--- config.mk ---
export PLATFORM = ihp-sg13g2
export DESIGN_NAME = td4_prog_ctrl
export DESIGN_NICKNAME = d
export VERILOG_FILES = /design/src/rtl/td4_prog_ctrl.sv
export SDC_FILE = /design/constraint.sdc
export NUM_CORES = 1
export LEC_CHECK = 0
export BUFFER_PORTS_ARGS = -buffer_cell sg13g2_buf_2
export CORE_MARGIN = 25
export CORE_UTILIZATION = 30
export CTS_CLUSTER_SIZE = 8
export DETAILED_ROUTE_END_ITERATION = 8
export PLACE_DENSITY = 0.59
export SYNTH_ARGS = -nofsm -noshare
export SYNTH_HDL_FRONTEND = slang
export SYNTH_SLANG_ARGS = --single-unit
--- constraint.sdc ---
create_clock -name clk -period 3.7 [get_ports clk]
set_clock_uncertainty 0.1 [all_clocks]
set_input_delay 0.185 -clock clk [delete_from_list [all_inputs] [get_ports clk]]
set_output_delay 0.185 -clock clk [all_outputs]
set_load 0.02 [all_outputs]
--- src/rtl/td4_prog_ctrl.sv ---
// rtl/td4_prog_ctrl.sv - TD4 program load/read/run/step controller with breakpoint halt.
// Pins are synchronised, then registered once more so mode and strobe effects align in time.
module td4_prog_ctrl #(
  parameter int ADDR_W = 4,
  parameter int OP_W   = 4,
  parameter int IMM_W  = 4
) (
  input  logic                    clk,
  input  logic                    rst_n,
  input  logic [1:0]              mode_i,
  input  logic                    strobe_i,
  input  logic                    addr_load_i,
  input  logic [ADDR_W-1:0]       addr_i,
  input  logic [OP_W-1:0]         op_i,
  input  logic [IMM_W-1:0]        imm_i,
  input  logic [ADDR_W-1:0]       pc_i,
  input  logic                    bp_en_i,
  input  logic [ADDR_W-1:0]       bp_addr_i,
  input  logic [OP_W-1:0]         mem_rop_i,
  input  logic [IMM_W-1:0]        mem_rimm_i,
  output logic [ADDR_W-1:0]       mem_addr_o,
  output logic                    mem_we_o,
  output logic [OP_W-1:0]         mem_wop_o,
  output logic [IMM_W-1:0]        mem_wimm_o,
  output logic                    cpu_en_o,
  output logic                    cpu_clr_o,
  output logic [OP_W+IMM_W-1:0]   rd_data_o,
  output logic [ADDR_W-1:0]       ptr_o,
  output logic                    halted_o
);

  localparam logic [2:0] ST_LOAD = 3'd0;
  localparam logic [2:0] ST_READ = 3'd1;
  localparam logic [2:0] ST_RUN  = 3'd2;
  localparam logic [2:0] ST_STEP = 3'd3;
  localparam logic [2:0] ST_HALT = 3'd4;

  logic [1:0]            mode_s1_q, mode_s2_q, mode_q, mode_prev_q;
  logic                  stb_s1_q, stb_s2_q, stb_s3_q, stb_pulse_q;
  logic [2:0]            state_q, state_d, mode_state;
  logic [ADDR_W-1:0]     ptr_q, ptr_d;
  logic [OP_W+IMM_W-1:0] rd_q, rd_d;
  logic                  clr_q, clr_d;
  logic                  mode_chg, strobe_act, bp_hit, access_st;

  always_ff @(posedge clk or negedge rst_n) begin
    if (!rst_n) begin
      mode_s1_q   <= 2'b00;
      mode_s2_q   <= 2'b00;
      mode_q      <= 2'b00;
      mode_prev_q <= 2'b00;
      stb_s1_q    <= 1'b0;
      stb_s2_q    <= 1'b0;
      stb_s3_q    <= 1'b0;
      stb_pulse_q <= 1'b0;
      state_q     <= ST_LOAD;
      ptr_q       <= '0;
      rd_q        <= '0;
      clr_q       <= 1'b0;
    end else begin
      mode_s1_q   <= mode_i;
      mode_s2_q   <= mode_s1_q;
      mode_q      <= mode_s2_q;
      mode_prev_q <= mode_q;
      stb_s1_q    <= strobe_i;
      stb_s2_q    <= stb_s1_q;
      stb_s3_q    <= stb_s2_q;
      stb_pulse_q <= stb_s2_q & ~stb_s3_q;
      state_q     <= state_d;
      ptr_q       <= ptr_d;
      rd_q        <= rd_d;
      clr_q       <= clr_d;
    end
  end

  // Transitions fire on a change of the synced mode so HALT can persist under a steady RUN pin.
  assign mode_chg   = (mode_q != mode_prev_q);
  assign strobe_act = stb_pulse_q & ~mode_chg;
  assign bp_hit     = bp_en_i && (pc_i == bp_addr_i);
  assign access_st  = (state_q == ST_LOAD) || (state_q == ST_READ);

  always_comb begin
    mode_state = ST_RUN;
    case (mode_q)
      2'b00:   mode_state = ST_RUN;
      2'b01:   mode_state = ST_STEP;
      2'b10:   mode_state = ST_LOAD;
      default: mode_state = ST_READ;
    endcase
  end

  always_comb begin
    state_d  = state_q;
    ptr_d    = ptr_q;
    rd_d     = rd_q;
    clr_d    = 1'b0;
    mem_we_o = 1'b0;
    cpu_en_o = 1'b0;
    case (state_q)
      ST_LOAD: begin
        if (strobe_act) begin
          if (addr_load_i) begin
            ptr_d = addr_i;
          end else begin
            mem_we_o = 1'b1;
            ptr_d    = ptr_q + ADDR_W'(1);
          end
        end
      end
      ST_READ: begin
        if (strobe_act) begin
          if (addr_load_i) begin
            ptr_d = addr_i;
          end else begin
            rd_d  = {mem_rop_i, mem_rimm_i};
            ptr_d = ptr_q + ADDR_W'(1);
          end
        end
      end
      ST_RUN: begin
        cpu_en_o = ~clr_q & ~bp_hit;
        if (bp_hit) state_d = ST_HALT;
      end
      ST_STEP: begin
        cpu_en_o = strobe_act & ~clr_q;
      end
      ST_HALT: begin
        // Resume executes the breakpointed instruction; a jump-to-self halts again.
        cpu_en_o = strobe_act;
        if (strobe_act) state_d = ST_RUN;
      end
      default: state_d = ST_LOAD;
    endcase
    if (mode_chg) begin
      state_d = mode_state;
      clr_d   = access_st && ((mode_state == ST_RUN) || (mode_state == ST_STEP));
    end
  end

  assign mem_addr_o = access_st ? ptr_q : pc_i;
  assign mem_wop_o  = op_i;
  assign mem_wimm_o = imm_i;
  assign cpu_clr_o  = clr_q;
  assign rd_data_o  = rd_q;
  assign ptr_o      = ptr_q;
  assign halted_o   = (state_q == ST_HALT);

endmodule

Word level (Yosys, flattened, before mapping). Index checks and enable logic that the tools add are counted.

Flip-flop bits (word level): 28. Logic and storage cells: 58.

Add/subtract/negate cells: 1. Bitwise operators: 9. Equal/unequal tests: 13. Reduce and logical (&&, ||, !) cells: 11. Multiplexer cells: 12.

Operators by type and width (count): 3-bit by 2-bit == test with 1-bit output (second input constant) (4); 3-bit two-way mux (3); 3-bit one-hot mux with 3 select lines (1); 4-bit two-way mux (2); 2-bit one-hot mux with 3 select lines (1); 3-bit AND reduction (2); 1-bit inverter (5); 4-bit by 1-bit adder with 4-bit output (second input constant) (1); 1-bit bitwise AND (4); 4-bit == test (1); 1-bit two-way mux (4); 3-bit by 1-bit == test with 1-bit output (second input constant) (1); 3-bit == test (second input constant) (1); 3-bit zero test (1); 3-bit by 1-bit != test with 1-bit output (second input constant) (1); 3-bit != test (second input constant) (1); 1-bit one-hot mux with 3 select lines (1); 3-bit OR reduction (1); 2-bit by 1-bit == test with 1-bit output (second input constant) (1); 2-bit == test (second input constant) (1); 1-bit logical AND (2); 2-bit zero test (1); 1-bit logical OR (2); 2-bit by 1-bit != test with 1-bit output (second input constant) (1); 3 further kinds (3).

Depth between registers and ports, before layout. Gate-level depths: netlist of run 1.

Depth after elaboration: 6. Gate-level depth with buffers: 5.

Worst setup path after synthesis of run 1. No wires, ideal clock.

Path type: reg2reg. Start: register mode_q[1]. End: register rd_q[0], in the netlist rd_data_o[0]. Clock period less this slack: 1319 ps. Arrival time: 1097 ps. Data required time: 3478 ps. Cell stages (with the launch flop): 5. Slack: 2381 ps. Setup time: 122 ps. Cells stage by stage: dfrbpq_1 xnor2_1 nand4_1 nor3_2 mux2_1.

Word-level cells in the longest chain between the ends: 4.

Ends and longest elaborated chain: start: declaration (line 38) `logic [1:0] mode_s1_q, mode_s2_q, mode_q, mode_prev_q;`; start signal: assignment (line 63) `mode_q <= mode_s2_q;`; 2-bit != test (line 77) `assign mode_chg = (mode_q != mode_prev_q);`; 1-bit inverter (line 78) `assign strobe_act = stb_pulse_q & ~mode_chg;`; 1-bit bitwise AND (line 78); 3-bit AND reduction (no source line); end signal: assignment (line 71) `rd_q <= rd_d;`; end: declaration (line 42) `logic [OP_W+IMM_W-1:0] rd_q, rd_d;`.

Every way passes these cells. A chain may end at the register's enable or synchronous reset.

Worst setup path after layout of run 1.
Start: register mode_q[1]. End: register rd_q[1], in the netlist rd_data_o[1].

Same word-level chain as after synthesis.

==> results of run 1 <==
-- state kept, by name (all words and copies together) (netlist names) --
register,cells
cpu_clr_o,1
mode_prev_q,2
mode_q,2
mode_s1_q,2
mode_s2_q,2
ptr_o,4
rd_data_o,8
state_q,3
stb_pulse_q,1
stb_s1_q,1
stb_s2_q,1
stb_s3_q,1
-- cell type report --
cell class / instances / area (um2) / share of cell area
clock buffers: 5 / 72.6 / 0.0266
flip-flops and latches: 28 / 1370 / 0.502
multi-input cells: 65 / 777 / 0.284
repair buffers: 53 / 495 / 0.181
inverters: 3 / 16.3 / 0.00598
-- power groups by stage --
stage / registers (W) / logic, W / clock network, W
after detailed placement: 0.000484 / 0.000135 / 0
after floorplan: 0.000499 / 0.0000584 / 0
after CTS: 0.000480 / 0.000137 / 0.000112
after global routing: 0.000484 / 0.000147 / 0.000122
final: 0.000479 / 0.000133 / 0.000106
after global placement: 0.000484 / 0.000133 / 0
-- cells in the mapped netlist --
master	n	area [um2]
nor2_2	1	10.9
xnor2_1	6	87.1
buf_1	10	72.6
or4_1	1	14.5
nand3_1	8	72.6
or3_2	1	14.5
nand2_1	5	36.3
and2_1	1	9.07
nor3_2	1	16.3
nor4_1	1	10.9
nor3_1	2	18.1
a22oi_1	3	32.5
nor2_1	1	7.26
a21oi_1	3	27.2
inv_1	3	16.3
and4_1	1	14.5
mux2_1	13	236
o21ai_1	6	54.4
nor2b_1	3	27.2
or3_1	1	12.7
and3_1	1	12.7
nand4_1	2	21.8
nand2b_1	3	27.2
dfrbpq_1	28	1370
nand3b_1	1	12.7
-- worst min path at each step --
stage | to | slack [ns] | cells after the start
after floorplan | mode_q[0] | 0.08 | 0
after detailed placement | mode_q[1] | 0.08 | 0
after global placement | mode_s2_q[0] | 0.08 | 0
final | rd_data_o[7] | 0.08 | 2
after CTS | rd_data_o[7] | 0.07 | 2
after global routing | rd_data_o[3] | 0.07 | 2
-- routing by layer --
layer | up-vias | GRT usage
Metal3 | 23 | 0.0616
Metal2 | 388 | 0.0773
Metal5 | - | 0
Metal4 | 0 | 0.00127
Metal1 | 486 | -
-- stage by stage --
stage | hold WS [ns] | instances | area (um2) | utilization
after floorplan | 0.0836 | 106 | 2240 | -
after global placement | 0.0843 | 146 | 2610 | 0.367
after detailed placement | 0.0842 | 146 | 2610 | 0.367
after CTS | 0.0733 | 154 | 2730 | 0.385
after global routing | 0.0668 | 154 | 2730 | 0.385
final | 0.0821 | 154 | 2730 | 0.385
-- kinds of logic after synthesis --
logic type	after synthesis	share of synthesized area
DFF	28	0.613
AOI/OAI and AO/OA	12	0.0510
muxes	13	0.105
xor gates and xnor gates	6	0.0389
and+or+nand+nor	34	0.152
buffers and inverters	13	0.0397
==> key figures, run 1 <==
Clock tree
  • Total number of H-tree levels: 2
  • Clock transition at the register clock pins on the worst setup and hold paths after CTS: 0.05 ns
  • Post-CTS setup buffer count: 0
  • Clock tree buffer depth: 2
  • CTS tree: built
  • Total clock buffers created by CTS: 5
  • Clock sink count: 28
  • Hold buffer count at cts: 3
  • Clock latency at the later pin of the worst-skew pair: 0.19 ns
  • Root cell of the clock tree: buf_4
  • Post-CTS Resized: 0

Die
  • Rows: 22
  • Chip Height: 136 um
  • Core area: 7110 um2
  • Overall die area: about 19,000 um2
  • Initial standard-cell utilization of the core: 0.315
  • Well tap count: 0
  • Horizontal extent of the die: roughly 140 um
  • Number of primary I/O pins: 63

Critical path
  • Logic depth of the worst register-to-register path: 4
  • Critical R2R Capture: rd_data_o[1]
  • Slowest stage delay, CP: 0.43 ns
  • Startpoint of the most critical register-to-register path: mode_q[1]
  • Instance count on the critical path: 4
  • Arrival @ worst endpoint: between 1.5 and 2 ns
  • CP endpoint kind: flip-flop
  • Worst setup path startpoint: mode_q[1]
  • CP Launch Type: flip-flop
  • Family with the most delay on the worst path: simple AND/OR/NAND/NOR gates
  • Critical path capture point: rd_data_o[1]
  • Required time worst endpoint: 3.67 ns
  • CP cell instances: xnor2_1, nand4_1, nor3_2, mux2_1
  • Standard cell with the maximum stage delay on the critical path: nor3_2
  • Critical path buffer and inverter count: 0
  • Class of the most critical setup path: flip-flop to flip-flop
  • Worst R2R Setup Slack: approximately 2.1 ns
  • Maximum fanout count along the critical path: 8

Routing
  • DR vias: 897
  • Metal4 Routed Length: 91 um
  • Average wire per cell in the routed design: 29.2 um
  • Final routed DRC violation total: 0
  • Via count normalized by instance count: 5.82
  • Number of detailed-route iterations in the first pass: 4
  • Metal2 WL: 2.21 mm
  • Total wire length: 4.50 mm
  • Initial detailed-routing violation count: 47
  • Max Used Layer: Metal4
  • Detail Route Metal3 WL: 2.21 mm
  • DRT antenna net count: 0

Logic synthesis
  • Syn Area/Cell: 21.1 um2
  • FF+latch count, synth: 28
  • Count of different cell masters after synthesis: 25
  • Sequential share of the synthesized area: 0.613
  • YS warnings: 1
  • Combined area of all synthesized cells: 2240 um2
  • Synthesized net count: ~140
  • Instance count of the mapped netlist: 106

Power and ir drop
  • Leakage power total: roughly 290 nW
  • Total Power Consumption: 0.000719 W
  • Comb power frac: 0.186
  • Sequential fraction of design power: 0.666
  • Portion of total power attributed to the clock network: 0.148
  • Cell area power density: 263 nW/um2
  • Switching share of power: 0.208
  • Highest ir drop seen on vdd: 0.00269 V
  • Reported net switching power: 0.000150 W
  • Internal power: 0.000569 W

Global routing
  • Number of global-route vias before repair: about 1,000
  • Global router's overall resource usage: 0.0346
  • Wire length of the first global-routing pass: 6.79 mm
  • Largest net degree at the start of global routing: 9
  • Antenna violations before repair: 0
  • Total global routing overflow: 0

Placed design
  • Number of buffer cells added on primary ports: 46
  • Estimated wirelength of the detail-placed design: 3.72 mm
  • Worst slack at placement: 2.11 ns
  • Gpl congestion: 0.562

Cells and area
  • Growth of design area from synthesis to finish: 22.1%
  • Final antenna diode count: 0
  • Commonest cells after routing, fill and taps aside: 46 x buf_2, 28 x dfrbpq_1, 13 x mux2_1
  • Number of fillers in the final layout: ~460
  • Net count reported at finish: 191
  • Commonest non-fill, non-tap cell in the layout: buf_2
  • Fraction of layout cells with a size suffix above 1: 0.351

STA
  • Highest Clock Rate: roughly 630 MHz
  • Post-Route Setup TNS: 0 ns
  • Slew headroom: 0.829
  • Hold Violations, Final: 0
  • Final setup viols: 0
  • Time the final worst path needs with I/O delays and setup: 1.59 ns
  • Number of max-fanout violations in the final report: 0
  • Final worst slack: around 2.1 ns
  • Final period util: 0.429
  • Worst Max-Slew Pin Slew: 0.429 ns
  • RSZ-0062 raised after global routing: no
  • Number of pins with negative max-slew slack in the final report: 0

Min path
  • Class of the worst hold path: input port to flip-flop
  • Source of the worst hold timing path: mem_rop_i[3]

Outcome
  • Run status: completed

Job
  • Max-cap violation count: 0
(Power assumes the default switching activity.)
==> run 2, diff against run 1 <==
- ABC_AREA: not set -> 1
- PLACE_DENSITY: 0.59 -> 0.58
- clock period: 3.7 -> 1.6 ns (I/O delays scaled with it)
==> key figures, run 2 <==
Cells and area
  • Final antenna diode count: 0 (unchanged)
  • Net count reported at finish: 236 (+24%)
  • Non-filler instance count after layout: 199 (+29%)
  • Combined area of the multi-input logic cells: 753 um2 (-3.0%)
  • Growth of design area from synthesis to finish: 28.2%
  • Number of fillers in the final layout: 458 (-0.22%)
  • Commonest cells after routing, fill and taps aside: 46 x buf_2, 28 x dfrbpq_1, 20 x inv_1
  • Fraction of layout cells with a size suffix above 1: 0.291 (-0.0592)
  • Area used by sequential logic in the layout: 1370 um2 (unchanged)
  • Commonest non-fill, non-tap cell in the layout: buf_2
  • Flip-flop count of the largest register after layout: 8 (unchanged)

Clock tree
  • CTS tree: built
  • Root cell of the clock tree: buf_4
  • Post-CTS setup buffer count: 0 (unchanged)
  • Post-CTS Resized: 0 (unchanged)
  • Clock latency at the later pin of the worst-skew pair: 0.19 ns (about the same)
  • Clock tree buffer depth: 2 (unchanged)
  • Clock sink count: 28 (unchanged)
  • Total number of H-tree levels: 2 (unchanged)
  • Clock transition at the register clock pins on the worst setup and hold paths after CTS: 0.05 ns (about the same)
  • Total clock buffers created by CTS: 5 (unchanged)

Power and ir drop
  • Total Power Consumption: 0.00179 W (+150%)
  • Comb power frac: 0.220 (+0.034)
  • Switching share of power: 0.228 (+0.0195)
  • Cell area power density: 599 nW/um2 (+130%)
  • Sequential fraction of design power: 0.642 (-0.024)
  • Portion of total power attributed to the clock network: 0.138 (-0.010)
  • Reported net switching power: 0.000407 W (+170%)
  • Highest ir drop seen on vdd: 0.00567 V (+110%)
  • Leakage power total: 283 nW (-0.62%)
  • Internal power: 0.00138 W (+140%)

Routing
  • DRT antenna net count: 0 (unchanged)
  • Initial detailed-routing violation count: 26 (-45%)
  • Final routed DRC violation total: 0 (unchanged)
  • Average wire per cell in the routed design: 22.5 um (-23%)
  • Total wire length: 4.48 mm (-0.49%)
  • Via count normalized by instance count: 5.25 (-9.8%)
  • Number of detailed-route iterations in the first pass: 5 (+1)
  • DR vias: 1,045 (+16%)

Die
  • Initial standard-cell utilization of the core: 0.321 (+0.00582)
  • Number of primary I/O pins: 63 (unchanged)
  • Overall die area: 19,100 um2 (+2.6%)
  • Rows: 22 (unchanged)
  • Well tap count: 0 (unchanged)
  • Chip Height: 138 um (+1.3%)
  • Core area: 7260 um2 (+2.2%)
  • Horizontal extent of the die: 138 um (+1.3%)

Placed design
  • Inst Count DP: 181 (+24%)
  • Number of buffer cells added on primary ports: 46 (unchanged)
  • Estimated wirelength of the detail-placed design: 3.61 mm (-3.1%)
  • Gpl congestion: 0.541 (-3.8%)

Critical path
  • Maximum fanout count along the critical path: 8 (unchanged)
  • Required time worst endpoint: 1.42 ns (-2.25 ns)
  • Class of the most critical setup path: flip-flop to primary output
  • CP Launch Type: flip-flop
  • Arrival @ worst endpoint: 1.18 ns (-0.38 ns)
  • CP endpoint kind: primary output

Global routing
  • Global router's overall resource usage: 0.0326 (-0.00203)
  • Total global routing overflow: 0 (unchanged)
  • Largest net degree at the start of global routing: 9 (unchanged)
  • Wire length of the first global-routing pass: 6.90 mm (+1.7%)
  • Antenna violations before repair: 0 (unchanged)
  • Number of global-route vias before repair: 1,118 (+9.9%)

STA
  • Final period util: 0.849
  • Worst Max-Slew Pin Slew: 0.207 ns (-0.222 ns)
  • Highest Clock Rate: 736 MHz
  • Final setup viols: 0 (unchanged)
  • Number of max-fanout violations in the final report: 0 (unchanged)
  • Time the final worst path needs with I/O delays and setup: 1.36 ns
  • RSZ-0062 raised after global routing: no
  • Number of pins with negative max-slew slack in the final report: 0 (unchanged)
  • Post-Route Setup TNS: 0 ns (unchanged)
  • Hold Violations, Final: 0 (unchanged)
  • Slew headroom: 0.918 (+0.0887)

Logic synthesis
  • Sequential share of the synthesized area: 0.589 (-0.0244)
  • Count of different cell masters after synthesis: 24 (-4.0%)
  • Most instantiated library cell after synthesis: dfrbpq_1
  • Most used flip-flop cell after synthesis: dfrbpq_1
  • Top cell type by total area after synthesis: dfrbpq_1
  • Biggest area contributors in the synthesized netlist: dfrbpq_1 59%, o21ai_1 6.6%, nand2_1 5.6%
  • YS warnings: 1 (unchanged)
  • Most frequent cells after synthesis: 28 x dfrbpq_1, 20 x inv_1, 18 x nand2_1
  • Instance count of the mapped netlist: 138 (+30%)
  • Combined area of all synthesized cells: 2330 um2 (+4.1%)
  • FF+latch count, synth: 28 (unchanged)
  • Synthesized net count: 173 (+23%)
  • Syn Area/Cell: 16.9 um2 (-20%)
  • Area share of the largest cell type after synthesis: 0.589 (-0.0244)

Outcome
  • Run status: completed

Min path
  • Class of the worst hold path: input port to flip-flop

Job
  • Max-cap violation count: 0 (unchanged)
run 2: changes by cell type in the layout (fill, tap and decap cells not counted), sizes merged, moves of 3 or more:
| cell | previous run | this run |
|---|---|---|
| o21ai | 6 | 17 |
| mux2 | 13 | 1 |
| dlygate4sd3 | 3 | 13 |
| xnor2 | 6 | 3 |
| buf | 55 | 58 |
| nand2 | 5 | 22 |
| nor2 | 2 | 9 |
| inv | 3 | 20 |
run 2: cell type report:
| type | instances | share of cell area |
|---|---|---|
| clock buffer | 5 | 0.0243 |
| sequential | 28 | 0.459 |
| multi-input combinational | 80 | 0.252 |
| timing repair buffer | 66 | 0.228 |
| inverter | 20 | 0.0365 |
run 2: logic make-up after synthesis:
logic type                count (synthesis)  synth area share
AOI/OAI and AO/OA                        27             0.111
xor gates and xnor gates                  5            0.0312
buffers and inverters                    30            0.0880
DFF                                      28             0.589
muxes                                     1           0.00779
and+or+nand+nor                          47             0.174
run 2: metal layers:
layer	vias to the layer above	wire, um	track usage
Metal5	-	0	0
Metal4	0	36	0.000234
Metal3	14	2350	0.0626
Metal2	448	2100	0.0676
Metal1	583	-	-
run 2: final timing paths:
path                               from            to  slack, ns  cells past startpoint
max                           mode_q[1]      mem_we_o       0.24                      7
min                           addr_i[3]      ptr_o[3]       0.02                      3
max reg2reg                   mode_q[1]  rd_data_o[4]       0.35                      8
min reg2reg                mode_s2_q[1]     mode_q[1]       0.09                      0
max in group asynchronous         rst_n  rd_data_o[2]       0.62                      4
min in group asynchronous         rst_n  mode_s1_q[1]       0.36                      2
run 2: power by group through the flow:
stage                     Clock, W  Sequential, W  Combinational [W]
after global placement           0        0.00116           0.000384
after global routing      0.000280        0.00116           0.000440
after floorplan                  0        0.00121           0.000164
after detailed placement         0        0.00116           0.000387
after CTS                 0.000257        0.00115           0.000404
final                     0.000246        0.00115           0.000394
run 2: critical path: stages (launching register included):
cell and delay, ns:
dfrbpq_1 0.21, xnor2_1 0.11, nand2_2 0.09, nor2_2 0.11
nand2_2 0.07, buf_1 0.15, nor3_1 0.11, buf_2 0.13
run 2: repair_timing:
item                                    in CTS  in global routing
endpoints found under the hold margin       16                  0
endpoints found under the setup margin       0                  0
hold buffers                                13                  0
run 2: metrics by stage:
stage	hold slack (ns)	area [um2]	setup slack, ns	util
5_1_grt	0.0368	2990	0.130	0.411
2_1_floorplan	0.0122	2330	0.403	-
6_report	0.0246	2990	0.241	0.411
3_5_place_dp	0.0601	2700	0.344	0.372
4_1_cts	0.0177	2990	0.214	0.411
3_3_place_gp	0.0601	2700	0.408	0.372
